==> src/rtl/paddle_ctrl.sv <==
// Two-paddle horizontal position controller: keyboard or ball-tracking moves,
// paced by a pausable tick divider, with saturating edge limits.
module paddle_ctrl #(
  parameter int unsigned POS_W     = 8,
  parameter int unsigned FIELD_MAX = 239,
  parameter int unsigned PAD_LEN   = 40,
  parameter int unsigned PAD_INI   = 100,
  parameter int unsigned STEP      = 2,
  parameter int unsigned TICK_DIV  = 4,
  parameter int unsigned DEADBAND  = 2
) (
  input  logic             clock,
  input  logic             reset,
  input  logic             pause,
  input  logic             key_ul,
  input  logic             key_ur,
  input  logic             key_dl,
  input  logic             key_dr,
  input  logic             mode_u,
  input  logic             mode_d,
  input  logic [POS_W-1:0] ball_x,
  output logic [POS_W-1:0] paddleU_ls,
  output logic [POS_W-1:0] paddleD_ls,
  output logic [POS_W-1:0] paddleU_pos,
  output logic [POS_W-1:0] paddleD_pos,
  output logic [1:0]       bound_u,
  output logic [1:0]       bound_d
);

  // Two extra bits keep centre+deadband and ls+STEP comparisons free of wrap.
  localparam int unsigned EXT_W   = POS_W + 2;
  localparam int unsigned LS_MAX  = FIELD_MAX + 1 - PAD_LEN;
  localparam int unsigned LS_RST  = (PAD_INI > LS_MAX) ? LS_MAX : PAD_INI;
  localparam int unsigned HALF_M1 = PAD_LEN / 2 - 1;
  localparam int unsigned CNT_W   = (TICK_DIV > 1) ? $clog2(TICK_DIV) : 1;
  localparam int unsigned CNT_TOP = TICK_DIV - 1;

  logic [CNT_W-1:0] cnt_q, cnt_d;
  logic [POS_W-1:0] u_ls_q, u_ls_d;
  logic [POS_W-1:0] d_ls_q, d_ls_d;
  logic             tick;

  // Next left edge for one paddle at a move tick.
  function automatic logic [POS_W-1:0] next_ls(
    input logic [POS_W-1:0] ls,
    input logic             key_l,
    input logic             key_r,
    input logic             auto_m,
    input logic [POS_W-1:0] bx
  );
    logic [EXT_W-1:0] ls_e;
    logic [EXT_W-1:0] c_e;
    logic [EXT_W-1:0] b_e;
    logic             go_l;
    logic             go_r;
    ls_e = EXT_W'(ls);
    c_e  = ls_e + EXT_W'(HALF_M1);
    b_e  = EXT_W'(bx);
    if (auto_m) begin
      go_r = b_e > (c_e + EXT_W'(DEADBAND));
      go_l = (b_e + EXT_W'(DEADBAND)) < c_e;
    end else begin
      go_l = key_l & ~key_r;
      go_r = key_r & ~key_l;
    end
    next_ls = ls;
    if (go_l) begin
      next_ls = (ls_e >= EXT_W'(STEP)) ? POS_W'(ls_e - EXT_W'(STEP)) : '0;
    end else if (go_r) begin
      next_ls = ((ls_e + EXT_W'(STEP)) <= EXT_W'(LS_MAX)) ?
                POS_W'(ls_e + EXT_W'(STEP)) : POS_W'(LS_MAX);
    end
    return next_ls;
  endfunction

  // Tick divider and position update.
  always_comb begin
    tick   = 1'b0;
    cnt_d  = cnt_q;
    u_ls_d = u_ls_q;
    d_ls_d = d_ls_q;
    if (!pause) begin
      tick  = (cnt_q == CNT_W'(CNT_TOP));
      cnt_d = tick ? '0 : cnt_q + CNT_W'(1);
    end
    if (tick) begin
      u_ls_d = next_ls(u_ls_q, key_ul, key_ur, mode_u, ball_x);
      d_ls_d = next_ls(d_ls_q, key_dl, key_dr, mode_d, ball_x);
    end
  end

  always_ff @(posedge clock) begin
    if (reset) begin
      cnt_q  <= '0;
      u_ls_q <= POS_W'(LS_RST);
      d_ls_q <= POS_W'(LS_RST);
    end else begin
      cnt_q  <= cnt_d;
      u_ls_q <= u_ls_d;
      d_ls_q <= d_ls_d;
    end
  end

  assign paddleU_ls  = u_ls_q;
  assign paddleD_ls  = d_ls_q;
  assign paddleU_pos = u_ls_q + POS_W'(HALF_M1);
  assign paddleD_pos = d_ls_q + POS_W'(HALF_M1);
  assign bound_u     = {u_ls_q == POS_W'(LS_MAX), u_ls_q == '0};
  assign bound_d     = {d_ls_q == POS_W'(LS_MAX), d_ls_q == '0};

endmodule
==> config.mk <==
export PLATFORM = ihp-sg13g2
export DESIGN_NAME = paddle_ctrl
export DESIGN_NICKNAME = d
export VERILOG_FILES = /design/src/rtl/paddle_ctrl.sv
export SDC_FILE = /design/constraint.sdc
export NUM_CORES = 1
export LEC_CHECK = 0
export ABC_AREA = 1
export BUFFER_PORTS_ARGS = -buffer_cell sg13g2_buf_2
export CAP_MARGIN = 20
export CORE_ASPECT_RATIO = 1.4
export CORE_UTILIZATION = 45
export CTS_CLUSTER_DIAMETER = 50
export DETAILED_ROUTE_END_ITERATION = 16
export PLACE_DENSITY_LB_ADDON = 0.3
export REMOVE_ABC_BUFFERS = 1
export SYNTH_ARGS = -nofsm -noshare
export SYNTH_HDL_FRONTEND = slang
export SYNTH_SLANG_ARGS = --single-unit
export TNS_END_PERCENT = 30
==> constraint.sdc <==
create_clock -name clock -period 1.75 [get_ports clock]
set_clock_uncertainty 0.2 [all_clocks]
set_input_delay 0.35 -clock clock [delete_from_list [all_inputs] [get_ports clock]]
set_output_delay 0.35 -clock clock [all_outputs]
set_load 0.05 [all_outputs]
==> impl_results.md, run 1 <==
- Die Y: 149 um
- Filler Cell Count: 508
- Synth Cell Area: 4180 um2
- Wire length per cell: 18.0 um
- Final instance area: 5790 um2
- Via/cell ratio: 5.30
- # setup viols final: 15
- Crit path DAT: 1.79 ns
- Crit end category: register
- Maximum clock rate: 0.521 GHz
- DR pass1 iterations: 4
- Rows: 29
- Post-route DRC: 0
- Initial antenna violation count: 0
- Status: finished, violations left
- Int Pwr: 687 uW
- Synth Instances: 411
- # placed instances: 558
- Clock edge transition at the registers on the reported setup and hold paths: 0.04 ns
- Fin worst setup slack: -0.169 ns
- Gate power share: 0.270
- Slew at the pin closest to its max-slew limit: 0.233 ns
- Antenna cells: 0
- Core area: 8890 um2
- Final hold violations: 0
- Psw: 255 uW
- WP data required: 1.62 ns
- Die width: 116 um
- Sequential Power Share: 0.517
- Synth Warn #: 1
- Routed WL: 10700 um
- N_taps: 0
- All-Layer GR Usage: 0.0822
- Max-fanout violation count: 0
- WS Path Type: register to register
- Failing checks: setup timing
- CP startpoint kind: register
- IO Count: 53
- Root Driver: buf_4
- Final #Nets: 610
- Vias in the first global route: 2889
- First-pass GRT wire length: 16500 um
- Hold Startpoint: cnt_q[0]
- Avg Synthesized Cell Area: 10.2 um2
- RR Endpoint: paddleD_ls[6]
- Net Sw Frac: 0.271
- PD cells: 163 nW/um2
- Minimum clock period: 1.92 ns
- RSZ-0062 raised after global routing: yes
- Clk sinks: 16
- Slew Limit Headroom: 0.907
- Sequential fraction of the synthesis area: 0.188
- CP Max Fanout: 2
- Final max-slew violation count: 0
- Worst-Skew Late Latency: 0.19 ns
- Routed Antenna Nets: 0
- Hold slack: 0.111 ns
- First-iteration detailed-routing DRC count: 125
- PortBufs: 48
- Clk pwr share: 0.213
- Share of cells above drive strength 1: 0.247
- RD Place Congestion: 0.498
- Lkg Pwr: 0.221 uW
- Num CTS Buffers: 5
- Hold path cells: 2
- DR vias: 3134
- Worst r2r src: paddleD_ls[1]
- Worst hold path type: register to register
- Seq cells post-synth: 16
- Hold Crit Endpoint: cnt_q[0]
- Final period util: 1.10
- Dpl hpwl: 8510 um
- Worst reg-to-reg setup slack: -0.17 ns
- Area growth, synth to finish: 38.6%
- Cell Count, Final, Fillers Out: 591
- Netlist cell types: 28
- Pin count of the biggest net entering global routing: 9
- Cts hold-fix bufs: 0
- Dpl cell area: 5310 um2
- Worst reg-to-reg path cell count: 18
- CTS tree: done
- CTS Buffer Depth: 2
- Grt ovf: 0
- H-tree depth: 2
- Die Footprint: 17300 um2
- Largest vdd supply drop: 0.00272 V
- Starting density of the core: 0.470
- Tot Pwr: 942 uW
- Max-cap viol count: 0
sequential cells by signal, indices dropped and copies added (netlist names):
signal      flops
paddleU_ls      7
paddleD_ls      7
cnt_q           2
cell usage after synthesis:
cell type	count	area, um2
nand2_1	124	900
nor2_1	51	370
inv_1	44	240
nand3_1	32	290
a21oi_1	25	227
xnor2_1	24	348
nand2_2	17	185
dfrbpq_1	16	784
o21ai_1	15	136
nand2b_1	7	63.5
nor3_1	7	63.5
nor2_2	6	65.3
nor2b_2	6	76.2
a21oi_2	5	72.6
buf_1	4	29.0
inv_2	4	29.0
a22oi_1	3	32.5
nand3b_1	3	38.1
nand4_1	3	32.7
nor2b_1	3	27.2
xor2_1	3	43.5
buf_4	2	29.0
buf_8	2	47.2
a21o_1	1	12.7
and2_1	1	9.07
nor4_1	1	10.9
tiehi	1	7.26
tielo	1	7.26
layer usage:
metal   wire length, um  global-route usage  up-vias
Metal2             5930               0.235     1382
Metal1                -                   -     1651
Metal3             4170               0.112      101
Metal5                0                   0        -
Metal4              560                   0        0
cell usage in the layout (no fill, tap or decap), types with 6 or more instances in the layout:
| cell | instances |
|---|---|
| nand2_2 | 33 |
| inv_2 | 9 |
| nand2_1 | 108 |
| a21oi_2 | 6 |
| buf_1 | 98 |
| xnor2_1 | 24 |
| nand3_1 | 32 |
| a21oi_1 | 24 |
| nor2_2 | 14 |
| buf_2 | 59 |
| tiehi | 18 |
| dfrbpq_1 | 12 |
| nor2b_2 | 6 |
| buf_4 | 10 |
| inv_1 | 39 |
| nand2b_1 | 7 |
| nor2_1 | 43 |
| o21ai_1 | 15 |
cell families after synthesis:
kind of cell | Yosys count | synth area share
AO/OA/AOI/OAI | 49 | 0.115
XOR/XNOR | 27 | 0.0938
buffers and inverters | 56 | 0.0895
flip-flops | 16 | 0.188
other | 2 | 0.00348
AND/OR/NAND/NOR | 261 | 0.510
per-stage QoR:
| stage | setup WS (ns) | utilization | setup TNS [ns] |
|---|---|---|---|
| 2_1_floorplan | -0.520 | - | -7.28 |
| 3_3_place_gp | -0.214 | 0.597 | -2.45 |
| 3_5_place_dp | -0.245 | 0.597 | -2.72 |
| 4_1_cts | -0.0559 | 0.627 | -0.474 |
| 5_1_grt | -0.291 | 0.651 | -2.79 |
| 6_report | -0.169 | 0.651 | -0.861 |
area by class of cell:
cell class / instances / area [um2] / share of cell area
inverter: 48 / 278 / 0.0480
multi-input combinational: 337 / 3110 / 0.538
timing repair buffer: 165 / 1390 / 0.240
clock buffer: 5 / 72.6 / 0.0125
tie: 20 / 145 / 0.0251
sequential: 16 / 791 / 0.137
how the worst max path moves through the flow:
stage | to | start | cells past startpoint | slack, ns
after global routing | paddleD_ls[6] | paddleD_ls[1] | 18 | -0.29
after detailed placement | paddleD_ls[3] | ball_x[1] | 17 | -0.25
after CTS | paddleU_ls[1] | paddleU_ls[1] | 13 | -0.06
after floorplan | paddleD_ls[1] | paddleD_ls[3] | 15 | -0.52
after global placement | paddleD_ls[3] | ball_x[2] | 16 | -0.21
final | paddleD_ls[6] | paddleD_ls[1] | 18 | -0.17
power groups by stage:
| stage | registers (uW) | logic (uW) | clock network, uW |
|---|---|---|---|
| floorplan | 499 | 143 | 0 |
| global placement | 492 | 229 | 0 |
| detailed placement | 492 | 232 | 0 |
| CTS | 487 | 240 | 204 |
| global route | 488 | 281 | 217 |
| finish | 487 | 254 | 200 |
critical path, cell delays in order (launching register included):
cell and delay, ns:
dfrbpq_2 0.19, nand2_2 0.06, nor2_2 0.08, buf_2 0.10, nand3_1 0.11, xnor2_1 0.16
buf_1 0.10, buf_1 0.06, buf_1 0.07, buf_1 0.07, buf_1 0.07, buf_1 0.06
buf_1 0.07, buf_1 0.06, nand2_1 0.04, nand3_1 0.11, o21ai_1 0.06, nand2_1 0.06
nand2_1 0.04
repair_timing:
action | in CTS | in global routing
pin swaps | 20 | 26
resized for setup | 29 | 27
setup buffers | 12 | 17
setup endpoints to repair | 17 | 19
hold endpoints to repair | 0 | 0
Note: power is estimated with default switching activity, not from simulation.
==> run 2: changes to the inputs <==
--- a/config.mk
+++ b/config.mk
@@ -12,7 +12,7 @@
 export CORE_UTILIZATION = 45
 export CTS_CLUSTER_DIAMETER = 50
 export DETAILED_ROUTE_END_ITERATION = 16
-export PLACE_DENSITY_LB_ADDON = 0.3
+export PLACE_DENSITY = 0.69
 export REMOVE_ABC_BUFFERS = 1
 export SYNTH_ARGS = -nofsm -noshare
 export SYNTH_HDL_FRONTEND = slang
==> run 2 against run 1 <==
The run still ends with setup timing unresolved. Clock power about the same. Sequential power about the same. Largest cell class unchanged. Via count down 5.1%. Sequential cell count unchanged. Count of clock-buffer cells in the layout unchanged. Critical path depth down 3. Utilization down 1.3 points. Non-clock buffer count down 10.
==> impl_results.md, run 2 (synthesis results as in run 1) <==
- Status: finished, violations left
- Failing checks: setup timing
- Critical path buffers and inverters: 3 (-6)
- Worst reg-to-reg path cell count: 15 (-3)
- Via/cell ratio: 5.12 (-3.4%)
- First-pass GRT wire length: 16500 um (-0.13%)
- Final instance area: 5670 um2 (-2.0%)
- Max-fanout violation count: 0 (unchanged)
- Hold path cells: 2 (unchanged)
- Pin count of the biggest net entering global routing: 9 (unchanged)
- Setup TNS: -1.36 ns (-0.498 ns)
- First-iteration detailed-routing DRC count: 217 (+74%)
- Crit path DAT: 1.79 ns (about the same)
- Max-cap viol count: 0 (unchanged)
- Antenna cells: 0 (unchanged)
- CTS Buffer Depth: 2 (unchanged)
- Lkg Pwr: 0.222 uW (+0.40%)
- Worst-Skew Late Latency: 0.19 ns (about the same)
- Rows: 29 (unchanged)
- WS Path Type: register to register
- Dpl cell area: 5380 um2 (+1.3%)
- Largest vdd supply drop: 0.00323 V (+18%)
- Routed WL: 10200 um (-3.9%)
- Area growth, synth to finish: 35.8%
- Num CTS Buffers: 5 (unchanged)
- CP startpoint kind: register
- RR Endpoint: paddleU_ls[1]
- WP depth: 15 (-3)
- Final hold violations: 0 (unchanged)
- CTS tree: done
- Hold slack: 0.107 ns (-0.00458 ns)
- Crit end category: register
- Final core occ: 0.638 (-0.0129)
- Worst hold path type: register to register
- Core area: 8890 um2 (unchanged)
- Hold Crit Endpoint: cnt_q[0]
- Starting density of the core: 0.470 (unchanged)
- Fin worst setup slack: -0.168 ns (+0.00123 ns)
- Leading cell type in the layout, fill and taps excluded: nand2_1
- Slew at the pin closest to its max-slew limit: 0.216 ns (-0.0173 ns)
- # placed instances: 567 (+1.6%)
- Crit-path cells: nand3_1 > nand2_2 > nand3_1 > xnor2_1 > buf_1 > a22oi_1 > nand2_2 > buf_2 > nand2_2 > nand2_2 > buf_2 > nand2_2 > nand2_2 > a21oi_2 > nor2_1
- Delay-heaviest family, CP: simple AND/OR/NAND/NOR gates
- DR pass1 iterations: 4 (unchanged)
- Clock edge transition at the registers on the reported setup and hold paths: 0.04 ns (about the same)
- Routed Antenna Nets: 0 (unchanged)
- CP Max Fanout: 6 (+4)
- Final #Nets: 600 (-1.6%)
- Grt ovf: 0 (unchanged)
- Largest stage delay on the critical path: 0.20 ns (about the same)
- DR vias: 2975 (-5.1%)
- Max stage delay cell, worst path: xnor2_1
- IO Count: 53 (unchanged)
- Hold Startpoint: cnt_q[0]
- Worst reg-to-reg setup slack: -0.17 ns (about the same)
- Share of cells above drive strength 1: 0.224 (-0.0233)
- Clk sinks: 16 (unchanged)
- Wire length per cell: 17.6 um (-2.2%)
- Final period util: 1.10 (about the same)
- Minimum clock period: 1.92 ns (-0.00123 ns)
- Most frequent cells in the layout: 115 x nand2_1, 90 x buf_1, 57 x buf_2
- Initial antenna violation count: 0 (unchanged)
- Root Driver: buf_4
- H-tree depth: 2 (unchanged)
- Post-route DRC: 0 (unchanged)
- PD cells: 165 nW/um2 (+1.3%)
- # setup viols final: 14 (-1)
- N_taps: 0 (unchanged)
- Dpl hpwl: 8600 um (+0.99%)
- Cell Count, Final, Fillers Out: 581 (-1.7%)
- Worst r2r src: paddleU_ls[2]
- Maximum clock rate: 0.521 GHz (about the same)
- Final max-slew violation count: 0 (unchanged)
- Top cell by count, worst path: nand2_2
- Die width: 116 um (unchanged)
- All-Layer GR Usage: 0.0821 (about the same)
- Vias in the first global route: 2917 (+0.97%)
- Die Footprint: 17300 um2 (unchanged)
- WP data required: 1.62 ns (about the same)
- Die Y: 149 um (unchanged)
- RD Place Congestion: 0.504 (+1.1%)
- Slew Limit Headroom: 0.914 (+0.00691)
- RSZ-0062 raised after global routing: yes
- PortBufs: 48 (unchanged)
-- run 2: changes by cell type in the layout (fill, tap and decap cells not counted) --
cell | previous run | this run
nand2_2 | 33 | 26
inv_2 | 9 | 6
inv_1 | 39 | 42
dfrbpq_2 | 4 | 0
buf_2 | 59 | 57
buf_1 | 98 | 90
nand2_1 | 108 | 115
dfrbpq_1 | 12 | 16
-- run 2: where the power goes --
part | switching (uW) | internal [uW] | total (uW)
Sequential | 3.17 | 483 | 486
Combinational | 155 | 95.4 | 250
Clock | 94.0 | 105 | 199
-- run 2: per-stage QoR --
step	worst slack (ns)	total power, uW
after detailed placement	-0.281	727
after floorplan	-0.520	642
after global placement	-0.240	724
after CTS	-0.122	929
final	-0.168	936
after global routing	-0.311	983
-- run 2: timing repair --
action,CTS,global route
pin swaps,12,18
setup buffers,2,7
gates resized for setup,23,13
endpoints found under the hold margin,0,0
setup endpoints to repair,16,20
hold buffers,0,0
-- run 2: worst max-delay path by stage --
stage             startpoint            end  slack [ns]
3_5_place_dp       ball_x[1]  paddleU_ls[4]       -0.28
5_1_grt        paddleU_ls[2]  paddleU_ls[1]       -0.31
4_1_cts        paddleU_ls[1]  paddleU_ls[7]       -0.12
3_3_place_gp       ball_x[2]  paddleU_ls[4]       -0.24
6_report       paddleU_ls[2]  paddleU_ls[1]       -0.17
2_1_floorplan  paddleD_ls[3]  paddleD_ls[1]       -0.52
-- run 2: per-layer routing --
metal   GRT usage  vias up  routed length (um)
Metal5          0        -                   0
Metal4   0.000562        0                 307
Metal3      0.119       64                4190
Metal2      0.225     1286                5740
Metal1          -     1625                   -
-- run 2: cell type report --
cell class | count | area [um2]
fill | 540 | 3220
multi-input combinational | 337 | 3090
timing repair buffer | 155 | 1310
sequential | 16 | 784
inverter | 48 | 272
tie | 20 | 145
clock buffer | 5 | 72.6
-- run 2: worst min-delay path, delay by kind of cell (launching register included) --
kind	cells	cell delay [ns]
flip-flops	1	0.18
AND/OR/NAND/NOR	2	0.09
==> run 3: changes to the inputs <==
--- a/config.mk
+++ b/config.mk
@@ -8,11 +8,14 @@
 export ABC_AREA = 1
 export BUFFER_PORTS_ARGS = -buffer_cell sg13g2_buf_2
 export CAP_MARGIN = 20
+export CELL_PAD_IN_SITES_DETAIL_PLACEMENT = 0
+export CELL_PAD_IN_SITES_GLOBAL_PLACEMENT = 2
 export CORE_ASPECT_RATIO = 1.4
-export CORE_UTILIZATION = 45
+export CORE_UTILIZATION = 29
 export CTS_CLUSTER_DIAMETER = 50
 export DETAILED_ROUTE_END_ITERATION = 16
-export PLACE_DENSITY = 0.69
+export GPL_ROUTABILITY_DRIVEN = 0
+export PLACE_DENSITY_LB_ADDON = 0.1
 export REMOVE_ABC_BUFFERS = 1
 export SYNTH_ARGS = -nofsm -noshare
 export SYNTH_HDL_FRONTEND = slang
==> run 3 against run 2 <==
The flow still finishes with violations (setup timing). Critical path type is now primary input to register. Global-route usage fell by 0.86 points. Largest power group unchanged. Worst hold slack got worse by 0.012 ns. Clock power rose by 68%.
==> impl_results.md, run 3 (synthesis results as in run 1) <==
- Status: finished, violations left
- Failing checks: setup timing
- Hold Crit Endpoint: cnt_q[0]
- Hold path cells: 2 (unchanged)
- Die Footprint: 24100 um2 (+39%)
- Clk sinks: 16 (unchanged)
- Lkg Pwr: 0.506 uW (+130%)
- CTS Buffer Depth: 2 (unchanged)
- Routed Antenna Nets: 0 (unchanged)
- Final #Nets: 647 (+7.8%)
- RR Endpoint: paddleD_ls[4]
- Maximum clock rate: 0.522 GHz (about the same)
- Worst hold path type: register to register
- Post-route DRC: 0 (unchanged)
- Routed WL: 12800 um (+25%)
- H-tree depth: 2 (unchanged)
- CTS tree: done
- Share of cells above drive strength 1: 0.271 (+0.0469)
- RSZ-0062 raised after global routing: yes
- Grt ovf: 0 (unchanged)
- Final core occ: 0.451 (-0.187)
- Cts hold-fix bufs: 0 (unchanged)
- N_taps: 0 (unchanged)
- Die Y: 177 um (+19%)
- Minimum clock period: 1.92 ns (-0.000629 ns)
- Max-cap viol count: 0 (unchanged)
- Crit-path cells: buf_16 > nand3_1 > nor2_2 > nand3_1 > xnor2_1 > inv_1 > a22oi_1 > nand2_2 > nand2_2 > nand2_2 > buf_2 > nand2_2 > nor2_2 > nor2_2 > nand2_2 > nor2b_2
- Pin count of the biggest net entering global routing: 9 (unchanged)
- Slew at the pin closest to its max-slew limit: 0.265 ns (+0.0496 ns)
- Rows: 37 (+28%)
- CP startpoint kind: primary input
- Root Driver: buf_8
- Most frequent cells in the layout: 132 x buf_1, 95 x nand2_1, 56 x buf_2
- PortBufs: 48 (unchanged)
- Worst reg-to-reg setup slack: -0.15 ns (+0.02 ns)
- Wire length per cell: 20.4 um (+16%)
- Largest vdd supply drop: 0.00303 V (-6.1%)
- Max stage delay cell, worst path: nand3_1
- Crit path DAT: 1.74 ns (-0.05 ns)
- Cell Count, Final, Fillers Out: 628 (+8.1%)
- # placed instances: 605 (+6.7%)
- Starting density of the core: 0.296 (-0.173)
- Leading cell type in the layout, fill and taps excluded: buf_1
- All-Layer GR Usage: 0.0735 (-0.00864)
- Core area: 14100 um2 (+59%)
- Final period util: 1.10 (about the same)
- Slew Limit Headroom: 0.894 (-0.0198)
- Crit end category: register
- Die width: 136 um (+17%)
- IO Count: 53 (unchanged)
- Via/cell ratio: 4.94 (-3.5%)
- First-iteration detailed-routing DRC count: 160 (-26%)
- DR pass1 iterations: 4 (unchanged)
- Hold slack: 0.0947 ns (-0.0119 ns)
- Largest stage delay on the critical path: 0.15 ns (-0.05 ns)
- First-pass GRT wire length: 19900 um (+20%)
- Vias in the first global route: 3090 (+5.9%)
- PD cells: 175 nW/um2 (+5.8%)
- Initial antenna violation count: 0 (unchanged)
- Worst r2r src: paddleD_ls[1]
- # setup viols final: 15 (+1)
- Top cell by count, worst path: nand2_2
- WP data required: 1.58 ns (-0.04 ns)
- DR vias: 3104 (+4.3%)
- Delay-heaviest family, CP: simple AND/OR/NAND/NOR gates
- Worst-Skew Late Latency: 0.14 ns (-0.05 ns)
- Area growth, synth to finish: 52.1%
- WS Path Type: primary input to register
- Critical path buffers and inverters: 3 (unchanged)
- Clock edge transition at the registers on the reported setup and hold paths: 0.03 ns (about the same)
- Hold Startpoint: cnt_q[0]
- Max-fanout violation count: 0 (unchanged)
- Final max-slew violation count: 0 (unchanged)
- Worst reg-to-reg path cell count: 17 (+2)
- Final hold violations: 0 (unchanged)
- Dpl hpwl: 10900 um (+27%)
- CP Max Fanout: 4 (-2)
- Fin worst setup slack: -0.167 ns (+0.000629 ns)
- Num CTS Buffers: 5 (unchanged)
- Antenna cells: 0 (unchanged)
-- run 3: cell types whose count changed in the layout (fill, tap and decap cells not counted), moves of 3 or more --
cell,delta
buf_1,+42
nand2_1,-20
nand2_2,+20
buf_8,+8
nor2_1,-6
nor2_2,+6
buf_4,-5
dfrbpq_1,-5
dfrbpq_2,+5
a21oi_1,-3
a21oi_2,+3
buf_16,+3
-- run 3: final cells by class --
cell class / count / area, um2
Tie cell: 20 / 145
Clock buffer: 5 / 118
Multi-Input combinational cell: 337 / 3200
Timing Repair Buffer: 202 / 1820
Fill cell: 973 / 7750
Sequential cell: 16 / 793
Inverter: 48 / 276
-- run 3: repair_timing --
| action | in CTS | in global routing |
|---|---|---|
| gates resized for setup | 36 | 48 |
| setup buffers | 6 | 12 |
| setup endpoints to repair | 18 | 21 |
| cloned | 0 | 0 |
| pin swaps | 27 | 30 |
-- run 3: worst max path at each step --
stage	startpoint	to	slack (ns)	cells after the start
floorplan	paddleD_ls[3]	paddleD_ls[1]	-0.52	15
global placement	ball_x[3]	paddleD_ls[2]	-0.40	16
detailed placement	ball_x[3]	paddleD_ls[2]	-0.39	16
CTS	ball_x[2]	paddleD_ls[2]	-0.16	16
global route	ball_x[3]	paddleD_ls[7]	-0.32	16
finish	ball_x[3]	paddleD_ls[4]	-0.17	16
-- run 3: per-stage QoR --
stage                     power (uW)  setup TNS [ns]  area [um2]  worst slack [ns]
after floorplan                  642           -7.28        4200            -0.520
after global placement           740           -4.92        5680            -0.400
after detailed placement         741           -4.87        5680            -0.394
after CTS                       1100           -2.00        6040            -0.162
after global routing            1170           -4.47        6350            -0.321
final                           1110           -1.88        6350            -0.167
-- run 3: worst min-delay path, stage by stage, from the launching register on --
cell and delay (ns):
dfrbpq_1 0.17, nor2b_1 0.05, nor3_1 0.04
-- run 3: metal layers --
layer / up-vias / routed length [um] / GRT usage
Metal4: 2 / 577 / 0.00301
Metal3: 67 / 4220 / 0.0888
Metal1: 1718 / - / -
Metal2: 1317 / 8040 / 0.215
Metal5: - / 5 / 0
-- run 3: power by group --
group          switching [uW]  total, uW  internal, uW
Sequential               3.22        489           485
Combinational             169        286           116
Clock                     123        334           210
